**src/rtl/key_sender.sv**
```systemverilog
// rtl/key_sender.sv - transmits a stored digit code to a lock and reports the unlock outcome
//
// Purpose: holds a CODE_LEN-digit code in a shift register, strobes it out one
// digit at a time with GAP_CYCLES idle cycles after each strobe, then watches
// `locked` for up to TIMEOUT cycles and reports success or fail.
//
// Ports:
//   clk        - clock, rising edge active
//   reset_n    - asynchronous active-low reset
//   load       - shift load_digit into the code (ignored while busy)
//   load_digit - digit to store, 0-9 accepted
//   start      - begin an attempt (ignored while busy)
//   locked     - lock status, 0 = unlocked
//   key        - digit presented to the lock (0 outside a strobe)
//   key_valid  - one-cycle strobe qualifying key
//   busy       - high whenever an attempt is in progress
//   done       - one-cycle pulse at the end of an attempt
//   success    - last attempt unlocked, held until next start
//   fail       - last attempt timed out, held until next start
//   bad_digit  - one-cycle pulse when a load is rejected
module key_sender #(
  parameter int CODE_LEN   = 6,
  parameter int GAP_CYCLES = 2,
  parameter int TIMEOUT    = 8
) (
  input  logic       clk,
  input  logic       reset_n,
  input  logic       load,
  input  logic [3:0] load_digit,
  input  logic       start,
  input  logic       locked,
  output logic [3:0] key,
  output logic       key_valid,
  output logic       busy,
  output logic       done,
  output logic       success,
  output logic       fail,
  output logic       bad_digit
);

  // A zero timeout still gets one look at the lock.
  localparam int TO_EFF = (TIMEOUT < 1) ? 1 : TIMEOUT;
  localparam int IW = (CODE_LEN > 1) ? $clog2(CODE_LEN) : 1;
  localparam int GW = (GAP_CYCLES > 1) ? $clog2(GAP_CYCLES) : 1;
  localparam int CW = (TO_EFF > 1) ? $clog2(TO_EFF) : 1;

  localparam logic [IW-1:0] IDX_LAST = IW'(CODE_LEN - 1);
  localparam logic [GW-1:0] GAP_LAST = GW'((GAP_CYCLES > 0) ? GAP_CYCLES - 1 : 0);
  localparam logic [CW-1:0] CHK_LAST = CW'(TO_EFF - 1);

  function automatic logic [CODE_LEN-1:0][3:0] default_code();
    logic [CODE_LEN-1:0][3:0] c;
    for (int i = 0; i < CODE_LEN; i++) begin
      case (i)
        0:       c[i] = 4'd3;
        1:       c[i] = 4'd3;
        2:       c[i] = 4'd5;
        3:       c[i] = 4'd2;
        4:       c[i] = 4'd5;
        5:       c[i] = 4'd6;
        default: c[i] = 4'd0;
      endcase
    end
    return c;
  endfunction

  localparam logic [CODE_LEN-1:0][3:0] DEFAULT_CODE = default_code();

  typedef enum logic [2:0] {IDLE, SEND, GAP, CHECK, DONE} state_t;

  state_t                     state;
  logic [CODE_LEN-1:0][3:0]   code;     // element 0 is sent first
  logic [CODE_LEN-1:0][3:0]   tx;       // working copy, shifted as digits go out
  logic [IW-1:0]              idx;
  logic [GW-1:0]              gap_cnt;
  logic [CW-1:0]              chk_cnt;

  logic [CODE_LEN:0][3:0]     code_ext;
  logic [CODE_LEN:0][3:0]     tx_ext;
  logic [CODE_LEN-1:0][3:0]   code_eff;
  logic [CODE_LEN-1:0][3:0]   tx_next;
  logic                       load_ok;
  logic                       advance;

  assign code_ext = {load_digit, code};
  assign tx_ext   = {4'd0, tx};
  assign tx_next  = tx_ext[CODE_LEN:1];
  assign load_ok  = load && (state == IDLE) && (load_digit <= 4'd9);
  // Code as it stands after this cycle's load, so a simultaneous start
  // transmits the freshly loaded digit.
  assign code_eff = load_ok ? code_ext[CODE_LEN:1] : code;
  // End of one digit slot: after SEND with no gap, or after the last gap cycle.
  assign advance  = ((state == SEND) && (GAP_CYCLES == 0)) ||
                    ((state == GAP) && (gap_cnt == GAP_LAST));

  always_ff @(posedge clk or negedge reset_n) begin
    if (!reset_n) begin
      state     <= IDLE;
      code      <= DEFAULT_CODE;
      tx        <= '0;
      idx       <= '0;
      gap_cnt   <= '0;
      chk_cnt   <= '0;
      key       <= 4'd0;
      key_valid <= 1'b0;
      busy      <= 1'b0;
      done      <= 1'b0;
      success   <= 1'b0;
      fail      <= 1'b0;
      bad_digit <= 1'b0;
    end else begin
      key       <= 4'd0;
      key_valid <= 1'b0;
      done      <= 1'b0;
      bad_digit <= 1'b0;

      if (state == IDLE && load) begin
        if (load_ok) code <= code_eff;
        else         bad_digit <= 1'b1;
      end

      case (state)
        IDLE: begin
          if (start) begin
            state     <= SEND;
            busy      <= 1'b1;
            success   <= 1'b0;
            fail      <= 1'b0;
            idx       <= '0;
            tx        <= code_eff;
            key       <= code_eff[0];
            key_valid <= 1'b1;
          end
        end
        SEND: begin
          if (!advance) begin
            state   <= GAP;
            gap_cnt <= '0;
          end
        end
        GAP: begin
          if (!advance) gap_cnt <= gap_cnt + GW'(1);
        end
        CHECK: begin
          if (!locked) begin
            state   <= DONE;
            success <= 1'b1;
            done    <= 1'b1;
          end else if (chk_cnt == CHK_LAST) begin
            state <= DONE;
            fail  <= 1'b1;
            done  <= 1'b1;
          end else begin
            chk_cnt <= chk_cnt + CW'(1);
          end
        end
        DONE: begin
          state <= IDLE;
          busy  <= 1'b0;
        end
        default: begin
          state <= IDLE;
          busy  <= 1'b0;
        end
      endcase

      if (advance) begin
        idx <= idx + IW'(1);
        tx  <= tx_next;
        if (idx == IDX_LAST) begin
          state   <= CHECK;
          chk_cnt <= '0;
        end else begin
          state     <= SEND;
          key       <= tx_next[0];
          key_valid <= 1'b1;
        end
      end
    end
  end

endmodule

```
**config.mk**
```make
export PLATFORM = ihp-sg13g2
export DESIGN_NAME = key_sender
export DESIGN_NICKNAME = d
export VERILOG_FILES = /design/src/rtl/key_sender.sv
export SDC_FILE = /design/constraint.sdc
export NUM_CORES = 1
export LEC_CHECK = 0
export BUFFER_PORTS_ARGS = -buffer_cell sg13g2_buf_2
export CORE_ASPECT_RATIO = 0.5
export CORE_MARGIN = 17
export CORE_UTILIZATION = 59
export DETAILED_ROUTE_END_ITERATION = 8
export GPL_TIMING_DRIVEN = 1
export PLACE_DENSITY = 0.82
export REMOVE_ABC_BUFFERS = 1
export SKIP_LAST_GASP = 1
export SLEW_MARGIN = 10
export SYNTH_ARGS = -nofsm -noshare
export SYNTH_HDL_FRONTEND = slang
export SYNTH_SLANG_ARGS = --single-unit
```
**constraint.sdc**
```tcl
create_clock -name clk -period 1.89 [get_ports clk]
set_input_delay 0.189 -clock clk [delete_from_list [all_inputs] [get_ports clk]]
set_output_delay 0.189 -clock clk [all_outputs]
set_load 0.02 [all_outputs]
```
# == Yosys cells after proc, flatten, opt, wreduce, memory -nomap -nowiden ==
# Index checks and enable logic that the tools add are counted.
# totals
regBits,64
inputBits,9
output_inout_bits,10
elab_cells,99
# op_classes
addsub,3
order_cmp,1
n_eq_ne,14
n_mux,42
n_bitwise,1
reduce_logical,16
# op_table
cell,count
two-way mux 24 bit,4
two-way mux 3 bit,12
two-way mux 1 bit,16
two-way mux 4 bit,4
!= test 2 bit (second input constant),7
case mux 3 bit (4 select lines),1
AND reduction 3 bit,3
case mux 1 bit (2 select lines),4
nonzero test 2 bit,4
adder 3 x 1 -> 3 bit (second input constant),2
== test 3 x 2 -> 1 bit (second input constant),2
== test 3 bit (second input constant),2
AND reduction 2 bit,3
less-or-equal comparator 4 bit (second input constant),1
!= test 4 bit (second input constant),1
AND reduction 4 bit,1
== test 3 x 1 -> 1 bit (second input constant),1
logical AND 1 bit,3
logical NOT 3 bit,1
!= test 3 bit (second input constant),1
OR reduction 3 bit,1
two-way mux 2 bit,1
adder 1 bit (second input constant),1
inverter 1 bit,1

# == Logic depth before layout (Yosys ltp) ==
# Gate-level depths: netlist of the first run.
# logic_depth
ltp_word,8
mapped_depth,8

# == Worst setup path after synthesis of the first run ==
# Ideal clock, no wire load.
# synth_timing
path_kind,register to register
start,register state[1]
end,register tx[10] (netlist name)
t_arrival_ns,0.977
path_slack_ns,0.785
stages_incl_launch_ff,7
period_less_slack_ns,1.105
path_cell_list,dfrbpq_1 -> buf_8 -> nor3_2 -> and3_2 -> buf_8 -> mux2_1 -> o21ai_1
# synth_via
elab_chain_cells,7
elab_cells_between_ends,12
cone_classes,eq/ne: 1; mux: 4; reduce/logical: 7
# synth_rtl
element,line_no,text
from (decl),71,state_t state;
from (signal assigned),98,state <= IDLE;
from (signal assigned),125,state <= SEND;
from (signal assigned),137,state <= GAP;
logical NOT 3 bit,"88, 122",
logical AND 1 bit (2 in series),88,assign load_ok = load && (state == IDLE) && (load_digit <= 4'd9);
two-way mux 24 bit,91,assign code_eff = load_ok ? code_ext[CODE_LEN:1] : code;
two-way mux 24 bit,124,if (start) begin
two-way mux 24 bit,122,case (state)
two-way mux 24 bit,167,if (advance) begin
to (signal assigned),130,tx <= code_eff;
to (signal assigned),169,tx <= tx_next;
to (decl),73,logic [CODE_LEN-1:0][3:0] tx;
# Several ways; a longest one is shown, not always the timed one. The select of a mux whose other input is x is not followed.
# A chain may end at the register's enable or synchronous reset.

# == Worst setup path in the final report of the first run ==
# layout_timing
start,register state[0]
end,register tx[15] (netlist name)
# Same word-level chain as after synthesis.

==> flow_summary.ini, run 1 <==
[status]
status = finished with violations
violations = fanout limit

[sta]
fin_setup_tns_ps = 0
hold_viol = 0
fmax_mhz = 740
finalSetupViolations = 0
fin_ws_ps = 538
period_needed_ps = 1350
grt_setup_unrepaired = no
worstMarginPinSlew_ps = 400
finClkSkew_ps = 3.17
drv_fanout = 1
finalMaxSlewViolations = 0
relSlewSlack_pct = 84.0
fin_crit_sh_pct = 71.5

[critical_path]
crit_slowest_cell = nor3_2
crit_top_cell = nand3_1
cp.required_ps = 2080
critical_path_class = flop to flop
startpoint_type = flop
crit_fanout = 8
cp.arrival_ps = 1540
reg2reg_slack_ps = 540
critPathCaptureType = flop
cpPeakStageDelay_ps = 240
worstPathCellList = nor3_2 -> nand3_1 -> buf_1 -> buf_1 -> nand3_1 -> nand3_1

[flow_run]
cap_viol_max_count = 0

[final_layout]
multi_input_area_um2 = 1550
drive_gt1_share_pct = 13.6
layout.nets = 298
ff_latch_area_um2 = 3140
n_fill_cell = 316
areaGrowthSynthToFinish_pct = 11.1
n_antenna_cell = 0

[route]
drtIter0Drc = 95
wl_metal2_mm = 3.70
metal3_length_mm = 3.41
ant_nets = 0
detail_route.vias_per_cell = 6.84
wl_metal4_um = 322
drc = 0
vias = 1964
finalWirelength_mm = 7.43
first_pass_iters = 5
routedWlPerCell_um = 25.9

[logic_synthesis]
yosysTopAreaCell = dfrbpq_1
synthTopCellsByArea = dfrbpq_1 63%, mux2_1 8.4%, o21ai_1 4.5%
ys.warnings.count = 1
yosys-top-cells-count = 64 x dfrbpq_1, 25 x o21ai_1, 23 x mux2_1, 22 x inv_1, 20 x nand3_1
seq_area_frac_synth_pct = 62.8
synth.distinct_cells = 27
synth_most_common_cell = dfrbpq_1
mappedNetlistArea_um2 = 5000
synth_seq_cells = 64
synth_cells = 241
avgSynthCellArea_um2 = 20.7
synth_ff_type = dfrbpq_1
synth_top_area_share_pct = 62.8

[placement]
gp_congestion = 0.477
io_buffers = 18
place_worst_setup_slack_ps = 568
dp.final_hpwl_mm = 5.39

[die]
fp.dieH_um = 99.1
rows = 16
start_util_pct = 63.8
die_area_um2 = 16300
ioPinCount = 19
die_w_um = 164
core-area_um2 = 7840
nWellTaps = 0

[clock_network]
postCtsSetupBuffers = 0
htree_levels = 4
cts-resized-gates = 0
numCtsBuffers = 17
hold_buffers = 0
cts_max_path_buffers = 2
clkLatencyLatePin_ps = 330
path_clk_slew_ps = 30
cts_tree = done
cts_sinks = 64
root_buffer = buf_4

[grt]
track_usage_pct = 6.94
grt_pass1_vias = 2054
gr-total-overflow = 0
grt_first_pass_wirelength_mm = 12.4
antenna_found_initial = 0
grt_max_degree = 17

[pwr]
ir_drop_mv = 5.13
p_leak_nw = 187
p_per_area_nw_per_um2 = 904

[worst_hold_path]
hold_path_class = primary input to asynchronous set/reset pin
## power by group
part           switching, mW  internal, mW
combinational          0.635         0.482
clock                  0.346         0.635
sequential             0.223          2.70
## per-stage QoR
stage | util [%] | std cells | cell area (um2) | hold WS [ps] | total power, mW
2_1_floorplan | - | 227 | 4810 | 261 | 3.65
3_3_place_gp | 65.6 | 269 | 5150 | 273 | 3.97
3_5_place_dp | 65.6 | 269 | 5150 | 273 | 4.04
4_1_cts | 70.6 | 286 | 5540 | 12.0 | 5.04
5_1_grt | 70.9 | 287 | 5550 | 68.6 | 5.28
6_report | 70.9 | 287 | 5550 | 91.6 | 5.02
## flip-flops by register name (all words and copies together), names as in the netlist
register and cells:
code 24, bad_digit 1, gap_cnt 1, idx 3, chk_cnt 3, success 1, done 1, key 4
key_valid 1, state 3, tx 20, fail 1, busy 1
## cell families (layout without fill, tap and decap cells)
| kind of cell | after synthesis | count (layout) | share of synthesized area (%) |
|---|---|---|---|
| buffers and inverters | 36 | 82 | 6.17 |
| flip-flops | 64 | 64 | 62.8 |
| AND/OR/NAND/NOR | 61 | 61 | 11.5 |
| multiplexers | 23 | 23 | 8.35 |
| AO/OA/AOI/OAI | 57 | 57 | 11.2 |
## worst max-delay path, delay by kind of cell, from the launching register on
family / cells / cell delay [ps]
buffers and inverters: 2 / 400
DFF: 1 / 220
and+or+nand+nor: 4 / 590
## cells in the final DEF, fill, tap and decap left out
cell type and count:
dfrbpq_1 64, o21ai_1 25, buf_1 24, mux2_1 23, inv_1 22, nand3_1 20
a22oi_1 18, buf_2 18, buf_8 16, a21oi_1 11, nand2_1 9, and2_1 5
nor4_1 4, nor2b_1 4, nor3_1 4, nor2_1 4, and3_1 3, or2_1 2
nand3b_1 2, a21o_1 2, and4_1 1, nor3_2 1, nand2_2 1, and3_2 1
a21oi_2 1, buf_4 1, dlygate4sd3_1 1
## final timing paths
kind                            end          start  depth (start not counted)
max                          tx[15]       state[0]                          6
max reg2reg                  tx[15]       state[0]                          6
min reg2reg                    fail           fail                          2
min in group clk           code[20]  load_digit[0]                          2
min                          tx[14]        reset_n                          1
max in group asynchronous    tx[18]        reset_n                          3
## area by class of cell
cell class	count	area share, %
clock buffers	17	7.06
inverters	22	2.16
multi-input cells	141	28.0
flip-flops and latches	64	56.5
repair buffers	43	6.37
## per-layer routing
layer / vias to the layer above / share of wire [%] / GRT usage, %
Metal4: 0 / 4.3 / 0.380
Metal5: - / 0 / 0
Metal2: 904 / 50 / 16.9
Metal3: 69 / 46 / 11.3
Metal1: 991 / - / -
No activity file was read; power rests on OpenSTA's default activity.
==> run 2: changes to the inputs <==
- CORE_UTILIZATION: 59 -> 58
- PLACE_DENSITY: 0.82 -> 0.8
- clock period: 1.89 -> 1.34 ns (I/O delays scaled with it)
==> run 2 against run 1 <==
  * The run still ends with fanout limit unresolved
  * Register-to-register slack lost 430 ps
  * Clock skew grew 2.3 ps
  * Sequential power grew 41%
  * Via count grew 0.51%
  * Global-route usage is essentially flat
  * Die area grew 1.3%
  * Non-clock buffer count grew 7
  * Critical path depth shrank 1
  * Worst hold slack lost 61 ps
  * Largest power group unchanged
==> flow_summary.ini, run 2 (synthesized netlist as in run 1, its figures left out) <==
[clock_network]
cts_max_path_buffers = 2
root_buffer = buf_4
cts-resized-gates = 0
path_clk_slew_ps = 30
htree_levels = 4
cts_sinks = 64
numCtsBuffers = 17
cts_tree = done
clkLatencyLatePin_ps = 330

[critical_path]
crit_slowest_cell = dfrbpq_1
reg2reg_slack_ps = 110
critPathCaptureType = flop
cp-startpoint = state[2]
crit_top_cell = buf_1
regToRegEndpoint = code[7]
critPathCapture = code[7]
cp.depth = 5
crit_fanout = 8
cpPeakStageDelay_ps = 230
timing.rr.start = state[2]
r2r_cells = 5
startpoint_type = flop
worstPathCellList = nor3_2 -> nand3_1 -> buf_1 -> buf_1 -> mux2_1
cp.required_ps = 1550
cp.arrival_ps = 1440
cp_num_buf_inv = 2
critical_path_class = flop to flop
cp_top_family = buffers and inverters

[placement]
dp.cells = 275
io_buffers = 18
place_area_um2 = 5220
gp_congestion = 0.543
place_worst_setup_slack_ps = 150
dp.final_hpwl_mm = 5.41

[route]
metal3_length_mm = 3.66
wl_metal4_um = 195
finalWirelength_mm = 7.70
detail_route.vias_per_cell = 6.71
wl_metal2_mm = 3.83
ant_nets = 0
first_pass_iters = 4
vias = 1974
drc = 0
drtIter0Drc = 151
routedWlPerCell_um = 26.2

[sta]
fmax_mhz = 814
worstMarginPinSlew_ps = 224
drv_fanout = 1
finalSetupViolations = 0
fin_ws_ps = 112
finClkSkew_ps = 5.42
fin_setup_tns_ps = 0
relSlewSlack_pct = 91.1
finalMaxSlewViolations = 0
fin_crit_sh_pct = 91.6
period_needed_ps = 1230
hold_viol = 0

[pwr]
switchingPower_mw = 1.72
p_clk_share_pct = 19.6
p_sw_share_pct = 24.0
comb_power_share_pct = 22.7
pwr-share-seq_pct = 57.6
ir_drop_mv = 8.38
p_per_area_nw_per_um2 = 1260
p_leak_nw = 184
p_int_mw = 5.42

[final_layout]
areaGrowthSynthToFinish_pct = 12.9
n_antenna_cell = 0
layout.nets = 305
layout_common_cells = 64 x dfrbpq_1, 25 x o21ai_1, 25 x buf_1, 23 x mux2_1, 22 x inv_1
largest_reg_flops = 24
fin_area_um2 = 5640
mostFrequentLayoutCell = dfrbpq_1
reg_top3 = code: 24 flops, tx: 20 flops, key: 4 flops
regMostFlops = code
utilization_pct = 71.5
drive_gt1_share_pct = 15.0
n_fill_cell = 324
final_cells = 294

[die]
core-area_um2 = 7900
nWellTaps = 0
start_util_pct = 63.3
die_w_um = 165
rows = 16
ioPinCount = 19
fp.dieH_um = 99.6
die_area_um2 = 16500

[flow_run]
cap_viol_max_count = 0

[status]
violations = fanout limit
status = finished with violations

[grt]
grt_first_pass_wirelength_mm = 12.6
grt_max_degree = 17
grt_pass1_vias = 2110
antenna_found_initial = 0
track_usage_pct = 6.91
gr-total-overflow = 0

[worst_hold_path]
hold_path_class = primary input to asynchronous set/reset pin
[run 2: changes by cell type in the layout (fill, tap and decap cells not counted)]
cell,delta
buf_2,+3
buf_1,+1
buf_4,+1
buf_8,+1
dlygate4sd3_1,+1
[run 2: worst min path at each step]
stage	from	cells past startpoint	to	slack (ps)
finish	reset_n	1	tx[9]	30
global route	reset_n	1	tx[9]	20
CTS	load_digit[0]	2	code[20]	10
detailed placement	tx[5]	2	key[1]	280
global placement	fail	2	fail	270
floorplan	locked	1	done	210
[run 2: what timing repair did]
| action | CTS | global route |
|---|---|---|
| hold endpoints to repair | 2 | 1 |
| setup buffers | 0 | 0 |
| hold buffers | 1 | 1 |
[run 2: layout make-up]
cell class                 instances  area (um2)  share of cell area, %
clock buffer                      17         392                   6.95
inverter                          22         120                   2.12
multi-input combinational        141        1550                   27.5
sequential                        64        3140                   55.6
timing repair buffer              50         443                   7.85
[run 2: stage by stage]
step	hold WS (ps)	total power [mW]
final	30.3	7.14
after global routing	17.4	7.49
after CTS	11.9	7.14
after detailed placement	283	5.72
after global placement	273	5.64
after floorplan	206	5.15
[run 2: layer usage]
metal / vias to the layer above / GRT usage (%) / part of all wire (%)
Metal3: 43 / 11.8 / 48
Metal2: 924 / 16.4 / 50
Metal5: - / 0 / 0.19
Metal1: 1005 / - / -
Metal4: 2 / 0.0579 / 2.5
[run 2: power by group through the flow]
stage	registers, mW	logic, mW	clock network [mW]
2_1_floorplan	4.12	1.03	0
3_3_place_gp	4.11	1.53	0
3_5_place_dp	4.13	1.58	0
4_1_cts	4.11	1.61	1.42
5_1_grt	4.18	1.82	1.50
6_report	4.11	1.62	1.40
==> run 3: changes to the inputs <==
- CORE_UTILIZATION: 58 -> 59
- PLACE_DENSITY: 0.8 -> 0.82
- clock period: 1.34 -> 1.5 ns (I/O delays scaled with it)
==> run 3 against run 2 <==
  * The run still ends with fanout limit unresolved
  * Worst hold slack improved by 16 ps
  * Global-route usage about the same
  * Maximum frequency fell by 5.4%
  * Count of clock-buffer cells in the layout unchanged
  * Via count shrank 2.7%
  * Worst setup slack gained 90 ps
  * Critical endpoint is now tx[15]
  * Highest routed layer is now Metal4
==> flow_summary.ini, run 3 (synthesized netlist as in run 1, its figures left out) <==
[critical_path]
crit_fanout = 8
regToRegEndpoint = tx[15]
cp.required_ps = 1700
cp.arrival_ps = 1500
startpoint_type = flop
critPathCaptureType = flop
reg2reg_slack_ps = 200
timing.rr.start = state[2]
r2r_cells = 5
critical_path_class = flop to flop

[worst_hold_path]
holdPathEnd = bad_digit
whs_path_depth = 3
hold_path_class = primary input to flop
hp-start = load

[route]
detail_route.vias_per_cell = 6.67
drtIter0Drc = 149
wl_metal4_um = 63
finalWirelength_mm = 7.46
metal3_length_mm = 3.56
ant_nets = 0
vias = 1921
routedWlPerCell_um = 25.9
wl_metal2_mm = 3.84
first_pass_iters = 4
drc = 0

[die]
start_util_pct = 63.8
nWellTaps = 0
ioPinCount = 19
core-area_um2 = 7840
rows = 16
die_w_um = 164
fp.dieH_um = 99.1
die_area_um2 = 16300

[grt]
gr-total-overflow = 0
antenna_found_initial = 0
grt_max_degree = 17
grt_pass1_vias = 2060
grt_first_pass_wirelength_mm = 12.4
track_usage_pct = 6.94

[status]
violations = fanout limit
status = finished with violations

[clock_network]
cts_tree = done
numCtsBuffers = 17
htree_levels = 4
clkLatencyLatePin_ps = 330
cts_sinks = 64
cts_max_path_buffers = 2
path_clk_slew_ps = 30
cts-resized-gates = 0
root_buffer = buf_4

[pwr]
ir_drop_mv = 8.86
p_leak_nw = 183
p_per_area_nw_per_um2 = 1140

[placement]
gp_congestion = 0.477
dp.final_hpwl_mm = 5.47
io_buffers = 18

[sta]
hold_viol = 0
finalSetupViolations = 0
finClkSkew_ps = 3.52
fin_setup_tns_ps = 0
drv_fanout = 1
period_needed_ps = 1300
holdWs_ps = 46.2
worstMarginPinSlew_ps = 406
relSlewSlack_pct = 83.8
grt_setup_unrepaired = no
finalMaxSlewViolations = 0
fin_crit_sh_pct = 86.5
fmax_mhz = 770

[final_layout]
regMostFlops = code
largest_reg_flops = 24
n_fill_cell = 338
layout.nets = 299
n_antenna_cell = 0
layout_common_cells = 64 x dfrbpq_1, 25 x o21ai_1, 23 x mux2_1, 23 x buf_1, 22 x inv_1
areaGrowthSynthToFinish_pct = 11.4
reg_top3 = code: 24 flops, tx: 20 flops, key: 4 flops
mostFrequentLayoutCell = dfrbpq_1
drive_gt1_share_pct = 14.2

[flow_run]
cap_viol_max_count = 0
run 3: changes by cell type in the layout (fill, tap and decap cells not counted):
| cell | previous run | this run |
|---|---|---|
| buf_8 | 17 | 16 |
| buf_1 | 25 | 23 |
| buf_2 | 21 | 20 |
| buf_4 | 2 | 1 |
| dlygate4sd3_1 | 2 | 1 |
run 3: layout make-up:
type,count,area [um2],share of cell area (%)
sequential,64,3140,56.3
clock buffer,17,392,7.04
multi-input combinational,141,1550,27.9
inverter,22,120,2.15
timing repair buffer,44,365,6.55
run 3: critical path, cell delays in order (launching register included):
cell	delay [ps]
dfrbpq_1	230
nor3_2	240
a22oi_1	270
buf_1	210
a22oi_1	120
nand3_1	100
run 3: per-stage QoR:
stage / power [mW] / util, % / instance area (um2) / setup WS (ps) / cells
4_1_cts: 6.35 / 71.0 / 5560 / 210 / 288
3_5_place_dp: 5.08 / 65.8 / 5160 / 219 / 270
5_1_grt: 6.65 / 71.0 / 5560 / 98.1 / 288
3_3_place_gp: 4.99 / 65.8 / 5160 / 291 / 270
2_1_floorplan: 4.60 / - / 4810 / -102 / 227
6_report: 6.33 / 71.0 / 5560 / 202 / 288
run 3: worst max path at each step:
stage	from	endpoint	slack, ps
3_5_place_dp	state[0]	tx[15]	220
4_1_cts	state[2]	tx[15]	210
3_3_place_gp	state[0]	code[7]	290
2_1_floorplan	state[1]	key[2]	-100
6_report	state[2]	tx[15]	200
5_1_grt	state[0]	tx[19]	100
run 3: per-layer routing:
layer | vias up | global-route usage [%] | part of all wire, %
Metal1 | 1001 | - | -
Metal2 | 906 | 16.9 | 51
Metal3 | 14 | 11.6 | 48
Metal4 | 0 | 0 | 0.85
Metal5 | - | 0 | 0
run 3: report_power, final:
group          internal [mW]  total, mW  switching, mW
clock                  0.801       1.24          0.443
sequential              3.40       3.68          0.281
combinational          0.604       1.40          0.799
total                   4.81       6.33           1.52
run 3: what timing repair did:
action                    CTS  global route
hold buffers                1             0
hold endpoints to repair    2             0
setup buffers               0             0
